===== config.mk =====
export PLATFORM = asap7
export DESIGN_NAME = mem_arbiter_flat
export DESIGN_NICKNAME = d
export VERILOG_FILES = /design/src/rtl/vixen_mem_pkg.sv /design/src/rtl/mem_arbiter_if.sv /design/src/rtl/mem_arb_starve.sv /design/src/rtl/mem_arbiter.sv /design/src/flat_wrapper.sv
export SDC_FILE = /design/constraint.sdc
export NUM_CORES = 1
export LEC_CHECK = 0
export CAP_MARGIN = 20
export CORE_MARGIN = 2
export CORE_UTILIZATION = 60
export CORNER = BC
export CTS_CLUSTER_DIAMETER = 40
export DETAILED_ROUTE_END_ITERATION = 6
export DONT_BUFFER_PORTS = 1
export PLACE_DENSITY = 0.76
export SLEW_MARGIN = 20
export SYNTH_ARGS = -nofsm -noshare
export SYNTH_HDL_FRONTEND = slang
export SYNTH_HIERARCHICAL = 1
export SYNTH_MINIMUM_KEEP_SIZE = 0
export SYNTH_SLANG_ARGS = --single-unit

===== constraint.sdc =====
# times in ps, capacitances in fF
create_clock -name clk -period 390 [get_ports clk]
set_input_delay 78 -clock clk [delete_from_list [all_inputs] [get_ports clk]]
set_output_delay 78 -clock clk [all_outputs]
set_load 5 [all_outputs]

===== src/rtl/vixen_mem_pkg.sv =====
// Shared types and constants for the memory-port arbitration logic.
//   owner_t              : which requester owns a grant or an in-flight read
//   STARVE_LIMIT_DEFAULT : default denied-cycle count before a forced DMA grant
//   ADDR_W / DATA_W      : memory port 1 address and data widths
package vixen_mem_pkg;

  localparam int unsigned ADDR_W               = 16;
  localparam int unsigned DATA_W               = 16;
  localparam int unsigned STARVE_LIMIT_DEFAULT = 8;

  typedef enum logic [1:0] {
    NONE,
    CPU,
    DMA
  } owner_t;

endpackage


===== src/rtl/mem_arbiter_if.sv =====
// Bundle of the CPU request, DMA request and memory port 1 signals around the
// arbiter.
//   slave  : arbiter view (takes CPU/DMA requests and mem_rdata, drives grants
//            and the memory port)
//   master : system view (drives requests and mem_rdata, observes the rest)
interface mem_arbiter_if;

  // CPU side
  logic                              cpu_en;
  logic                              cpu_wr;
  logic                              cpu_wide;
  logic [vixen_mem_pkg::ADDR_W-1:0]  cpu_addr;
  logic [vixen_mem_pkg::DATA_W-1:0]  cpu_wdata;
  logic [vixen_mem_pkg::DATA_W-1:0]  cpu_rdata;
  logic                              cpu_wait;

  // DMA side
  logic                              dma_req;
  logic                              dma_wr;
  logic                              dma_wide;
  logic [vixen_mem_pkg::ADDR_W-1:0]  dma_addr;
  logic [vixen_mem_pkg::DATA_W-1:0]  dma_wdata;
  logic                              dma_ack;
  logic [vixen_mem_pkg::DATA_W-1:0]  dma_rdata;
  logic                              dma_rvalid;

  // Memory port 1
  logic                              mem_en;
  logic                              mem_wr;
  logic                              mem_wide;
  logic [vixen_mem_pkg::ADDR_W-1:0]  mem_addr;
  logic [vixen_mem_pkg::DATA_W-1:0]  mem_wdata;
  logic [vixen_mem_pkg::DATA_W-1:0]  mem_rdata;

  modport slave (
    input  cpu_en, cpu_wr, cpu_wide, cpu_addr, cpu_wdata,
    input  dma_req, dma_wr, dma_wide, dma_addr, dma_wdata,
    input  mem_rdata,
    output cpu_rdata, cpu_wait,
    output dma_ack, dma_rdata, dma_rvalid,
    output mem_en, mem_wr, mem_wide, mem_addr, mem_wdata
  );

  modport master (
    output cpu_en, cpu_wr, cpu_wide, cpu_addr, cpu_wdata,
    output dma_req, dma_wr, dma_wide, dma_addr, dma_wdata,
    output mem_rdata,
    input  cpu_rdata, cpu_wait,
    input  dma_ack, dma_rdata, dma_rvalid,
    input  mem_en, mem_wr, mem_wide, mem_addr, mem_wdata
  );

endinterface


===== src/rtl/mem_arb_starve.sv =====
// DMA starvation counter. Counts consecutive cycles in which the DMA request
// is pending but not granted, saturating at STARVE_LIMIT, and raises
// force_dma once the limit is reached.
//   clk, nreset : system clock, asynchronous active-low reset
//   dma_req     : DMA request pending
//   dma_grant   : DMA granted this cycle
//   force_dma   : DMA must be granted this cycle, ahead of the CPU
module mem_arb_starve
  import vixen_mem_pkg::*;
#(
  parameter int unsigned STARVE_LIMIT = STARVE_LIMIT_DEFAULT
) (
  input  logic clk,
  input  logic nreset,
  input  logic dma_req,
  input  logic dma_grant,
  output logic force_dma
);

  localparam logic [7:0] Limit = 8'(STARVE_LIMIT);

  logic [7:0] starve_cnt_q, starve_cnt_d;

  always_comb begin
    starve_cnt_d = starve_cnt_q;
    if (!dma_req || dma_grant) begin
      starve_cnt_d = '0;
    end else if (starve_cnt_q != Limit) begin
      starve_cnt_d = starve_cnt_q + 8'd1;
    end
  end

  always_ff @(posedge clk or negedge nreset) begin
    if (!nreset) begin
      starve_cnt_q <= '0;
    end else begin
      starve_cnt_q <= starve_cnt_d;
    end
  end

  // With a limit of 0 this holds whenever dma_req is high: DMA always wins.
  assign force_dma = dma_req && (starve_cnt_q == Limit);

endmodule


===== src/rtl/mem_arbiter.sv =====
// Two-requester arbiter for memory port 1. The CPU wins by default, the DMA
// master takes idle cycles, and a starved DMA request is forced through with
// a one-cycle CPU stall. Read data is routed back by remembering who issued
// the previous cycle's read.
//   clk, nreset : system clock, asynchronous active-low reset
//   bus         : CPU request, DMA request and memory port signals (slave view)
module mem_arbiter
  import vixen_mem_pkg::*;
#(
  parameter int unsigned STARVE_LIMIT = STARVE_LIMIT_DEFAULT
) (
  input logic          clk,
  input logic          nreset,
  mem_arbiter_if.slave bus
);

  logic   force_dma;
  owner_t grant;
  owner_t rd_owner_q, rd_owner_d;

  mem_arb_starve #(
    .STARVE_LIMIT (STARVE_LIMIT)
  ) u_starve (
    .clk       (clk),
    .nreset    (nreset),
    .dma_req   (bus.dma_req),
    .dma_grant (bus.dma_ack),
    .force_dma (force_dma)
  );

  // Grant is combinational; nothing is granted while reset is held so the
  // memory never sees a stray access during reset.
  always_comb begin
    grant = NONE;
    if (nreset) begin
      if (force_dma) begin
        grant = DMA;
      end else if (bus.cpu_en) begin
        grant = CPU;
      end else if (bus.dma_req) begin
        grant = DMA;
      end
    end
  end

  always_comb begin
    bus.cpu_wait  = nreset && bus.cpu_en && force_dma;
    bus.dma_ack   = (grant == DMA);
    bus.mem_en    = (grant != NONE);
    bus.mem_wr    = bus.cpu_wr;
    bus.mem_wide  = bus.cpu_wide;
    bus.mem_addr  = bus.cpu_addr;
    bus.mem_wdata = bus.cpu_wdata;
    if (grant == DMA) begin
      bus.mem_wr    = bus.dma_wr;
      bus.mem_wide  = bus.dma_wide;
      bus.mem_addr  = bus.dma_addr;
      bus.mem_wdata = bus.dma_wdata;
    end
  end

  // Only reads produce a response next cycle.
  always_comb begin
    rd_owner_d = NONE;
    if (grant != NONE && !bus.mem_wr) begin
      rd_owner_d = grant;
    end
  end

  always_ff @(posedge clk or negedge nreset) begin
    if (!nreset) begin
      rd_owner_q <= NONE;
    end else begin
      rd_owner_q <= rd_owner_d;
    end
  end

  assign bus.dma_rvalid = (rd_owner_q == DMA);
  assign bus.dma_rdata  = bus.mem_rdata;
  assign bus.cpu_rdata  = bus.mem_rdata;

endmodule


===== src/flat_wrapper.sv =====
// flat-port wrapper written by rule: the top's interface ports become plain ports
module mem_arbiter_flat import vixen_mem_pkg::*;
#(
  parameter int unsigned STARVE_LIMIT = STARVE_LIMIT_DEFAULT
)
  (clk, nreset, bus_cpu_en, bus_cpu_wr, bus_cpu_wide, bus_cpu_addr, bus_cpu_wdata, bus_dma_req, bus_dma_wr, bus_dma_wide, bus_dma_addr, bus_dma_wdata, bus_mem_rdata, bus_cpu_rdata, bus_cpu_wait, bus_dma_ack, bus_dma_rdata, bus_dma_rvalid, bus_mem_en, bus_mem_wr, bus_mem_wide, bus_mem_addr, bus_mem_wdata);
  mem_arbiter_if bus_i ();
  input logic clk;
  input logic nreset;
  input wire logic [$bits(bus_i.cpu_en)-1:0] bus_cpu_en;
  input wire logic [$bits(bus_i.cpu_wr)-1:0] bus_cpu_wr;
  input wire logic [$bits(bus_i.cpu_wide)-1:0] bus_cpu_wide;
  input wire logic [$bits(bus_i.cpu_addr)-1:0] bus_cpu_addr;
  input wire logic [$bits(bus_i.cpu_wdata)-1:0] bus_cpu_wdata;
  input wire logic [$bits(bus_i.dma_req)-1:0] bus_dma_req;
  input wire logic [$bits(bus_i.dma_wr)-1:0] bus_dma_wr;
  input wire logic [$bits(bus_i.dma_wide)-1:0] bus_dma_wide;
  input wire logic [$bits(bus_i.dma_addr)-1:0] bus_dma_addr;
  input wire logic [$bits(bus_i.dma_wdata)-1:0] bus_dma_wdata;
  input wire logic [$bits(bus_i.mem_rdata)-1:0] bus_mem_rdata;
  output wire logic [$bits(bus_i.cpu_rdata)-1:0] bus_cpu_rdata;
  output wire logic [$bits(bus_i.cpu_wait)-1:0] bus_cpu_wait;
  output wire logic [$bits(bus_i.dma_ack)-1:0] bus_dma_ack;
  output wire logic [$bits(bus_i.dma_rdata)-1:0] bus_dma_rdata;
  output wire logic [$bits(bus_i.dma_rvalid)-1:0] bus_dma_rvalid;
  output wire logic [$bits(bus_i.mem_en)-1:0] bus_mem_en;
  output wire logic [$bits(bus_i.mem_wr)-1:0] bus_mem_wr;
  output wire logic [$bits(bus_i.mem_wide)-1:0] bus_mem_wide;
  output wire logic [$bits(bus_i.mem_addr)-1:0] bus_mem_addr;
  output wire logic [$bits(bus_i.mem_wdata)-1:0] bus_mem_wdata;
  assign bus_i.cpu_en = bus_cpu_en;
  assign bus_i.cpu_wr = bus_cpu_wr;
  assign bus_i.cpu_wide = bus_cpu_wide;
  assign bus_i.cpu_addr = bus_cpu_addr;
  assign bus_i.cpu_wdata = bus_cpu_wdata;
  assign bus_i.dma_req = bus_dma_req;
  assign bus_i.dma_wr = bus_dma_wr;
  assign bus_i.dma_wide = bus_dma_wide;
  assign bus_i.dma_addr = bus_dma_addr;
  assign bus_i.dma_wdata = bus_dma_wdata;
  assign bus_i.mem_rdata = bus_mem_rdata;
  assign bus_cpu_rdata = bus_i.cpu_rdata;
  assign bus_cpu_wait = bus_i.cpu_wait;
  assign bus_dma_ack = bus_i.dma_ack;
  assign bus_dma_rdata = bus_i.dma_rdata;
  assign bus_dma_rvalid = bus_i.dma_rvalid;
  assign bus_mem_en = bus_i.mem_en;
  assign bus_mem_wr = bus_i.mem_wr;
  assign bus_mem_wide = bus_i.mem_wide;
  assign bus_mem_addr = bus_i.mem_addr;
  assign bus_mem_wdata = bus_i.mem_wdata;
  mem_arbiter #(.STARVE_LIMIT(STARVE_LIMIT)) u_core (.clk(clk), .nreset(nreset), .bus(bus_i));
endmodule

==> results of run 1 <==
==> power groups by stage <==
stage | sequential [W] | clock [W] | combinational [W]
after global routing | 0.0000266 | 0.0000371 | 0.0000475
final | 0.0000265 | 0.0000355 | 0.0000461
after detailed placement | 0.0000271 | 0 | 0.0000463
after global placement | 0.0000270 | 0 | 0.0000460
after CTS | 0.0000265 | 0.0000357 | 0.0000464
after floorplan | 0.0000255 | 0 | 0.0000687
==> metrics by stage <==
step | total power (W) | instance area (um^2)
final | 0.000108 | 17.2
after global routing | 0.000111 | 17.2
after CTS | 0.000109 | 17.2
after detailed placement | 0.0000734 | 16.8
after global placement | 0.0000730 | 16.8
after floorplan | 0.0000942 | 19.5
==> registers in the layout, summed over array words and instances, names as in the netlist <==
register	cells
u_core/u_starve/starve_cnt_q	8
u_core/rd_owner_q	2
==> synth_stat cells <==
master	n
AND2x2	39
AND3x1	8
AND4x1	3
AND4x2	2
AO21x2	1
AO32x1	27
AO32x2	7
BUFx2	39
BUFx4f	4
BUFx6f	4
DFFASRHQNx1	10
INVx1	7
INVx3	1
NAND2x1	5
NAND2x2	1
NAND3x1	1
OAI21x1	3
OR3x1	5
OR4x1	1
OR5x1	2
TIEHIx1	2
XOR2x2	2
==> per-layer routing <==
metal,GRT usage,wire (um),vias to the layer above
M3,0.102,185,195
M6,0,0,0
M7,0,0,-
M1,-,-,522
M4,0.0711,125,106
M2,0.119,161,749
M5,0.0584,106,0
==> worst max-delay path by stage <==
stage	slack [ps]	endpoint	depth (start not counted)
floorplan	97	bus_mem_addr[0]	6
global placement	82	bus_mem_wdata[6]	5
detailed placement	77	bus_mem_wdata[4]	5
CTS	53	bus_mem_wdata[6]	5
global route	43	bus_mem_wr	5
finish	48	bus_mem_wdata[4]	5
==> logic make-up after synthesis <==
logic type	share of synthesized area
xor+xnor	0.0167
other cells	0.00457
flops	0.198
compound gates	0.236
buf+inv	0.223
simple gates	0.322
==> cell type report <==
type                            count  share of cell area
Tie cell                           10              0.0255
Multi-Input combinational cell    107               0.641
Sequential cell                    10               0.221
Tap cell                           40              0.0679
Clock buffer                        4              0.0229
Inverter                            8              0.0221
==> results.json, run 1 <==
{
  "crit_fanout": 34,
  "fmax_mhz": 2920,
  "r2r-start": "u_core/u_starve/starve_cnt_q[0]",
  "timing.rr.end": "u_core/u_starve/starve_cnt_q[6]",
  "pre_cts_ws_ps": 76.7,
  "required_ps": 312,
  "regArea_um2": 3.79,
  "cp-end-kind": "primary output",
  "cts_tree": "built",
  "synthTopCellsByArea": "DFFASRHQNx1 20%, AND2x2 18%, AO32x1 16%",
  "grt_util_all_layers": 0.0689,
  "num_antenna_cells": 0,
  "wl_per_cell_um": 3.23,
  "startpoint_type": "register",
  "synth_warnings": 34,
  "postCtsSetupRepairBufs": 0,
  "multi_input_area_um2": 11.0,
  "grt_pass1_wl_um": 807,
  "startpoint": "u_core/u_starve/starve_cnt_q[0]",
  "layout_commonest_cell": "AND2x2",
  "yosysSeqAreaShare": 0.198,
  "slew_headroom": 0.547,
  "synth-seq-cells": 10,
  "clk_latency_ps": 29,
  "ff2ff_path_depth": 7,
  "mostFrequentLayoutCells": "39 x AND2x2, 27 x AO32x1, 10 x DFFASRHQNx1, 10 x TIEHIx1, 8 x AND3x1",
  "yosysTopAreaCell": "DFFASRHQNx1",
  "switching_share": 0.413,
  "pwr-share-comb": 0.427,
  "nNetsFinal": 228,
  "ys_types": 22,
  "cts_made_buffers": 3,
  "arrival_ps": 264,
  "grt_pass1_vias": 1408,
  "path_clk_slew_ps": 15,
  "drc": 0,
  "p_clk_frac": 0.328,
  "ant_nets": 0,
  "dieArea_um2": 93.1,
  "vias": 1572,
  "final_cells": 179,
  "outcome": "completed",
  "slowest_delay_ps": 63,
  "dp_hpwl_um": 480,
  "finalSetupViolations": 0,
  "cts_resized": 0,
  "cts.hold.buffers_added": 0,
  "rsz0062_at_grt": "false",
  "fp.dieH_um": 9.65,
  "cts_root_buf": "BUFx2",
  "worst_slack_ps": 48.1,
  "place_inst": 175,
  "syn_inst": 174,
  "drive_gt1_frac": 0.410,
  "p_leak_nw": 9.26,
  "start_util": 0.638,
  "crit_chain": "AND4x2 > AND3x1 > NAND2x2 > AND2x2 > AO32x1",
  "fin_worst_skew_ps": 1.92,
  "p_switching_w": 0.0000446,
  "place_congestion": 0.526,
  "grt-ovfl-total": 0,
  "hold_ws_ps": 29.7,
  "fillerInstances": 174,
  "setup_tns_ps": 0,
  "vias_per_cell": 8.78,
  "die_x_um": 9.65,
  "worst-r2r-setup-slack_ps": 119,
  "final_core_util": 0.572,
  "io_buffer_count": 0,
  "avgSynthCellArea_um2": 0.110,
  "synth.cell_area_um2": 19.2,
  "slew_viol_final": 0,
  "hold_viol": 0,
  "fin_crit_ps": 342,
  "routed_wl_um": 578,
  "slowest_stage": "DFFASRHQNx1",
  "max_cap_viol_count": 0,
  "worst_pin_slew_ps": 145,
  "yosysTopAreaCellShare": 0.198,
  "seq_power_share": 0.245,
  "area_delta_synth_final_pct": -10.3,
  "irDropWorstVdd_v": 0.00330,
  "grt_max_degree": 52,
  "first_pass_iters": 3,
  "crit_family": "simple AND/OR/NAND/NOR gates",
  "p_int_w": 0.0000635,
  "critPathBufInv": 0,
  "pwr_density_cell_nw_per_um2": 6290,
  "cts_sinks": 10,
  "num_io_pins": 158,
  "critical_path_class": "register to primary output",
  "htree_levels": 1,
  "drt-initial-drc-count": 68,
  "holdCritPathClass": "primary input to asynchronous set/reset pin",
  "clk_path_buf_depth": 2,
  "num_rows": 20,
  "period_share": 0.877,
  "core_um2": 30.0
}
Power figures use the tool's default switching activity.
==> run 2: changes to the inputs <==
--- a/config.mk
+++ b/config.mk
@@ -6,7 +6,6 @@
 export NUM_CORES = 1
 export LEC_CHECK = 0
 export CAP_MARGIN = 20
-export CORE_MARGIN = 2
 export CORE_UTILIZATION = 60
 export CORNER = BC
 export CTS_CLUSTER_DIAMETER = 40
==> results.json, run 2 (synthesis results as in run 1) <==
{
  "fp.dieH_um": 7.65,
  "area_delta_synth_final_pct": -11.3,
  "core_um2": 30.3,
  "fillerInstances": 172,
  "drive_gt1_frac": 0.406,
  "routed_wl_um": 459,
  "fin_worst_skew_ps": 1.41,
  "arrival_ps": 260,
  "place_inst": 175,
  "startpoint_type": "register",
  "first_pass_iters": 4,
  "critPathBufInv": 0,
  "max_cap_viol_count": 0,
  "p_leak_nw": 9.11,
  "cts_root_buf": "BUFx2",
  "largestRegisters": "u_core/u_starve/starve_cnt_q: 8 flops, u_core/rd_owner_q: 2 flops",
  "crit_fanout": 34,
  "pwr_density_cell_nw_per_um2": 5570,
  "vias": 1541,
  "totalPowerFinal_w": 0.0000946,
  "irDropWorstVdd_v": 0.00202,
  "grt_util_all_layers": 0.0888,
  "drc": 0,
  "ant_nets": 0,
  "crit_chain": "AND4x2 > AND3x1 > NAND2x2 > AND2x2 > AO32x1",
  "finalSetupViolations": 0,
  "grt_max_degree": 52,
  "mostFrequentLayoutCells": "39 x AND2x2, 27 x AO32x1, 10 x DFFASRHQNx1, 10 x TIEHIx1, 8 x AND3x1",
  "clk_path_buf_depth": 2,
  "hold_ws_ps": 30.4,
  "vias_per_cell": 8.66,
  "holdCritPathClass": "primary input to asynchronous set/reset pin",
  "grt-ovfl-total": 0,
  "final_cells": 178,
  "grt_pass1_wl_um": 675,
  "place_congestion": 0.575,
  "outcome": "completed",
  "path_clk_slew_ps": 13,
  "num_io_pins": 158,
  "htree_levels": 1,
  "grt_pass1_vias": 1467,
  "period_share": 0.867,
  "required_ps": 312,
  "slowest_stage": "DFFASRHQNx1",
  "crit_family": "simple AND/OR/NAND/NOR gates",
  "postCtsSetupRepairBufs": 0,
  "setup_tns_ps": 0,
  "clk_latency_ps": 29,
  "cts.hold.buffers_added": 0,
  "io_buffer_count": 0,
  "cp-end-kind": "primary output",
  "slowest_delay_ps": 63,
  "cts_resized": 0,
  "drt-initial-drc-count": 48,
  "nNetsFinal": 228,
  "largest_reg_flops": 8,
  "regMostFlops": "u_core/u_starve/starve_cnt_q",
  "layout_commonest_cell": "AND2x2",
  "fin_crit_ps": 338,
  "start_util": 0.632,
  "wl_per_cell_um": 2.58,
  "dieArea_um2": 58.5,
  "worst_pin_slew_ps": 145,
  "critical_path_class": "register to primary output",
  "die_x_um": 7.65,
  "fmax_mhz": 2960,
  "rsz0062_at_grt": "false",
  "cts_sinks": 10,
  "slew_headroom": 0.547,
  "slew_viol_final": 0,
  "cts_tree": "built",
  "cts_made_buffers": 3,
  "num_antenna_cells": 0,
  "num_rows": 20,
  "dp_hpwl_um": 362,
  "hold_viol": 0
}
[run 2: cell types whose count changed in the layout (fill, tap and decap cells not counted), sizes merged]
cell | before | now
BUF | 4 | 3
[run 2: worst paths after layout]
kind / start / end / slack (ps) / cells after the start
hold reg to reg: u_core/u_starve/starve_cnt_q[3] / u_core/u_starve/starve_cnt_q[3] / 56 / 2
min in group clk: bus_cpu_en / u_core/rd_owner_q[0] / 47 / 1
hold / removal: nreset / u_core/u_starve/starve_cnt_q[4] / 30 / 0
setup reg to reg: u_core/u_starve/starve_cnt_q[0] / u_core/u_starve/starve_cnt_q[6] / 126 / 7
max in group asynchronous: nreset / u_core/u_starve/starve_cnt_q[0] / 347 / 0
setup / recovery: u_core/u_starve/starve_cnt_q[0] / bus_mem_wdata[6] / 52 / 5
[run 2: power by group]
group | total [W] | internal (W) | leakage (nW) | switching [W]
registers | 0.0000265 | 0.0000243 | 1.02 | 0.00000226
logic | 0.0000456 | 0.0000175 | 7.95 | 0.0000280
clock network | 0.0000225 | 0.0000104 | 0.130 | 0.0000122
total | 0.0000946 | 0.0000521 | 9.11 | 0.0000425
[run 2: layer usage]
metal | part of all wire | vias up | wire (um) | GRT usage
M1 | - | 521 | - | -
M2 | 0.26 | 736 | 118 | 0.155
M3 | 0.39 | 179 | 178 | 0.147
M4 | 0.21 | 105 | 98 | 0.0862
M5 | 0.14 | 0 | 63 | 0.0599
M6 | 0 | 0 | 0 | 0
M7 | 0 | - | 0 | 0
[run 2: final cells by class]
class / count / area, um^2 / share of cell area
clock buffers: 3 / 0.219 / 0.0129
inverters: 8 / 0.379 / 0.0223
multi-input cells: 107 / 11.0 / 0.648
flip-flops and latches: 10 / 3.79 / 0.223
well taps: 40 / 1.17 / 0.0686
tie cells: 10 / 0.437 / 0.0257
[run 2: stage by stage]
step	utilization	cell area [um^2]	setup slack (ps)
after floorplan	-	19.5	97.0
after global placement	0.553	16.8	82.0
after detailed placement	0.553	16.8	77.8
after CTS	0.561	17.0	55.3
after global routing	0.561	17.0	42.9
final	0.561	17.0	51.7
==> run 3: changes to the inputs <==
--- a/config.mk
+++ b/config.mk
@@ -12,6 +12,7 @@
 export DETAILED_ROUTE_END_ITERATION = 6
 export DONT_BUFFER_PORTS = 1
 export PLACE_DENSITY = 0.76
+export REMOVE_ABC_BUFFERS = 1
 export SLEW_MARGIN = 20
 export SYNTH_ARGS = -nofsm -noshare
 export SYNTH_HDL_FRONTEND = slang
==> constraint.sdc (replaced) <==
# times in ps, capacitances in fF
create_clock -name clk -period 330 [get_ports clk]
set_input_delay 66 -clock clk [delete_from_list [all_inputs] [get_ports clk]]
set_output_delay 66 -clock clk [all_outputs]
set_load 5 [all_outputs]
==> results.json, run 3 (synthesis results as in run 1) <==
{
  "clk_latency_ps": 30,
  "area_delta_synth_final_pct": -9.44,
  "pwr_density_cell_nw_per_um2": 7460,
  "cts_sinks": 10,
  "io_buffer_count": 0,
  "fin_worst_skew_ps": 1.88,
  "worst_pin_slew_ps": 139,
  "start_util": 0.632,
  "holdCritPathClass": "primary input to asynchronous set/reset pin",
  "drc": 0,
  "finalSetupViolations": 0,
  "crit_fanout": 34,
  "cts_root_buf": "BUFx2",
  "ant_nets": 0,
  "drt-initial-drc-count": 25,
  "clk_path_buf_depth": 2,
  "nNetsFinal": 230,
  "routed_wl_um": 620,
  "largestRegisters": "u_core/u_starve/starve_cnt_q: 8 flops, u_core/rd_owner_q: 2 flops",
  "final_cells": 181,
  "regMostFlops": "u_core/u_starve/starve_cnt_q",
  "mostFrequentLayoutCells": "39 x AND2x2, 27 x AO32x1, 10 x DFFASRHQNx1, 10 x TIEHIx1, 8 x AND3x1",
  "slew_viol_final": 0,
  "cts_made_buffers": 3,
  "fp.dieH_um": 7.65,
  "grt_util_all_layers": 0.122,
  "period_share": 0.974,
  "wl_m4_um": 162,
  "layout_commonest_cell": "AND2x2",
  "slew_headroom": 0.565,
  "die_x_um": 7.65,
  "vias": 1593,
  "startpoint_type": "register",
  "max_cap_viol_count": 0,
  "dpl_cell_area_um2": 17.0,
  "first_pass_iters": 4,
  "outcome": "completed",
  "grt_pass1_wl_um": 836,
  "regArea_um2": 3.79,
  "irDropWorstVdd_v": 0.00302,
  "fmax_mhz": 3110,
  "dieArea_um2": 58.5,
  "place_congestion": 0.597,
  "core_um2": 30.3,
  "wl_per_cell_um": 3.43,
  "postCtsSetupRepairBufs": 0,
  "largest_reg_flops": 8,
  "path_clk_slew_ps": 15,
  "multi_input_area_um2": 11.0,
  "setup_tns_ps": 0,
  "postLayoutCellArea_um2": 17.4,
  "pre_cts_ws_ps": 43.4,
  "grt_pass1_vias": 1478,
  "worst_slack_ps": 8.66,
  "drive_gt1_frac": 0.418,
  "critical_path_class": "register to primary output",
  "cts_tree": "built",
  "grt_max_degree": 52,
  "arrival_ps": 255,
  "dp_hpwl_um": 518,
  "cts.hold.buffers_added": 0,
  "required_ps": 264,
  "p_leak_nw": 9.46,
  "num_antenna_cells": 0,
  "htree_levels": 1,
  "wl_m2_um": 146,
  "grt-ovfl-total": 0,
  "num_io_pins": 158,
  "fillerInstances": 170,
  "final_core_util": 0.572,
  "num_rows": 20,
  "rsz0062_at_grt": "false",
  "hold_viol": 0,
  "place_inst": 177,
  "vias_per_cell": 8.80,
  "cp-end-kind": "primary output",
  "wl_m3_um": 147,
  "cts_resized": 0,
  "fin_crit_ps": 321
}
run 3: through the flow:
stage | hold slack [ps] | power (W)
CTS | 16.5 | 0.000129
floorplan | 49.1 | 0.0000828
detailed placement | 50.0 | 0.0000872
global route | 15.0 | 0.000133
finish | 16.0 | 0.000130
global placement | 50.0 | 0.0000870
run 3: layout make-up:
type | instances | share of cell area
Clock buffer | 4 | 0.0227
Inverter | 8 | 0.0218
Sequential cell | 10 | 0.218
Multi-Input combinational cell | 107 | 0.634
Tie cell | 10 | 0.0252
Tap cell | 40 | 0.0672
Timing Repair Buffer | 2 | 0.0101
run 3: path summary, 6_finish.rpt:
path                                                 start                              end  slack [ps]  depth (start not counted)
max in group asynchronous                           nreset  u_core/u_starve/starve_cnt_q[1]         301                          0
min in group clk                                bus_cpu_en             u_core/rd_owner_q[0]          33                          1
max                        u_core/u_starve/starve_cnt_q[3]                bus_mem_wdata[11]           9                          6
min reg2reg                u_core/u_starve/starve_cnt_q[7]  u_core/u_starve/starve_cnt_q[7]          56                          2
max reg2reg                u_core/u_starve/starve_cnt_q[5]  u_core/u_starve/starve_cnt_q[6]          70                          7
min                                                 nreset  u_core/u_starve/starve_cnt_q[2]          16                          0
run 3: worst max-delay path, cell delays in order, from the launching register on:
cell	delay, ps
DFFASRHQNx1	54
INVx1	11
AND4x1	24
AND3x1	32
NAND2x2	34
AND2x2	27
AO32x1	34
run 3: power breakdown:
part | leakage, nW | internal (W) | switching (W) | total, W
logic | 8.15 | 0.0000217 | 0.0000356 | 0.0000573
registers | 1.02 | 0.0000286 | 0.00000100 | 0.0000296
clock network | 0.283 | 0.0000257 | 0.0000169 | 0.0000426
run 3: layer usage:
layer / up-vias / GRT usage / share of wire
M1: 526 / - / -
M2: 718 / 0.197 / 0.24
M3: 218 / 0.116 / 0.24
M4: 104 / 0.134 / 0.26
M5: 21 / 0.162 / 0.21
M6: 6 / 0.0592 / 0.047
M7: - / 0 / 0
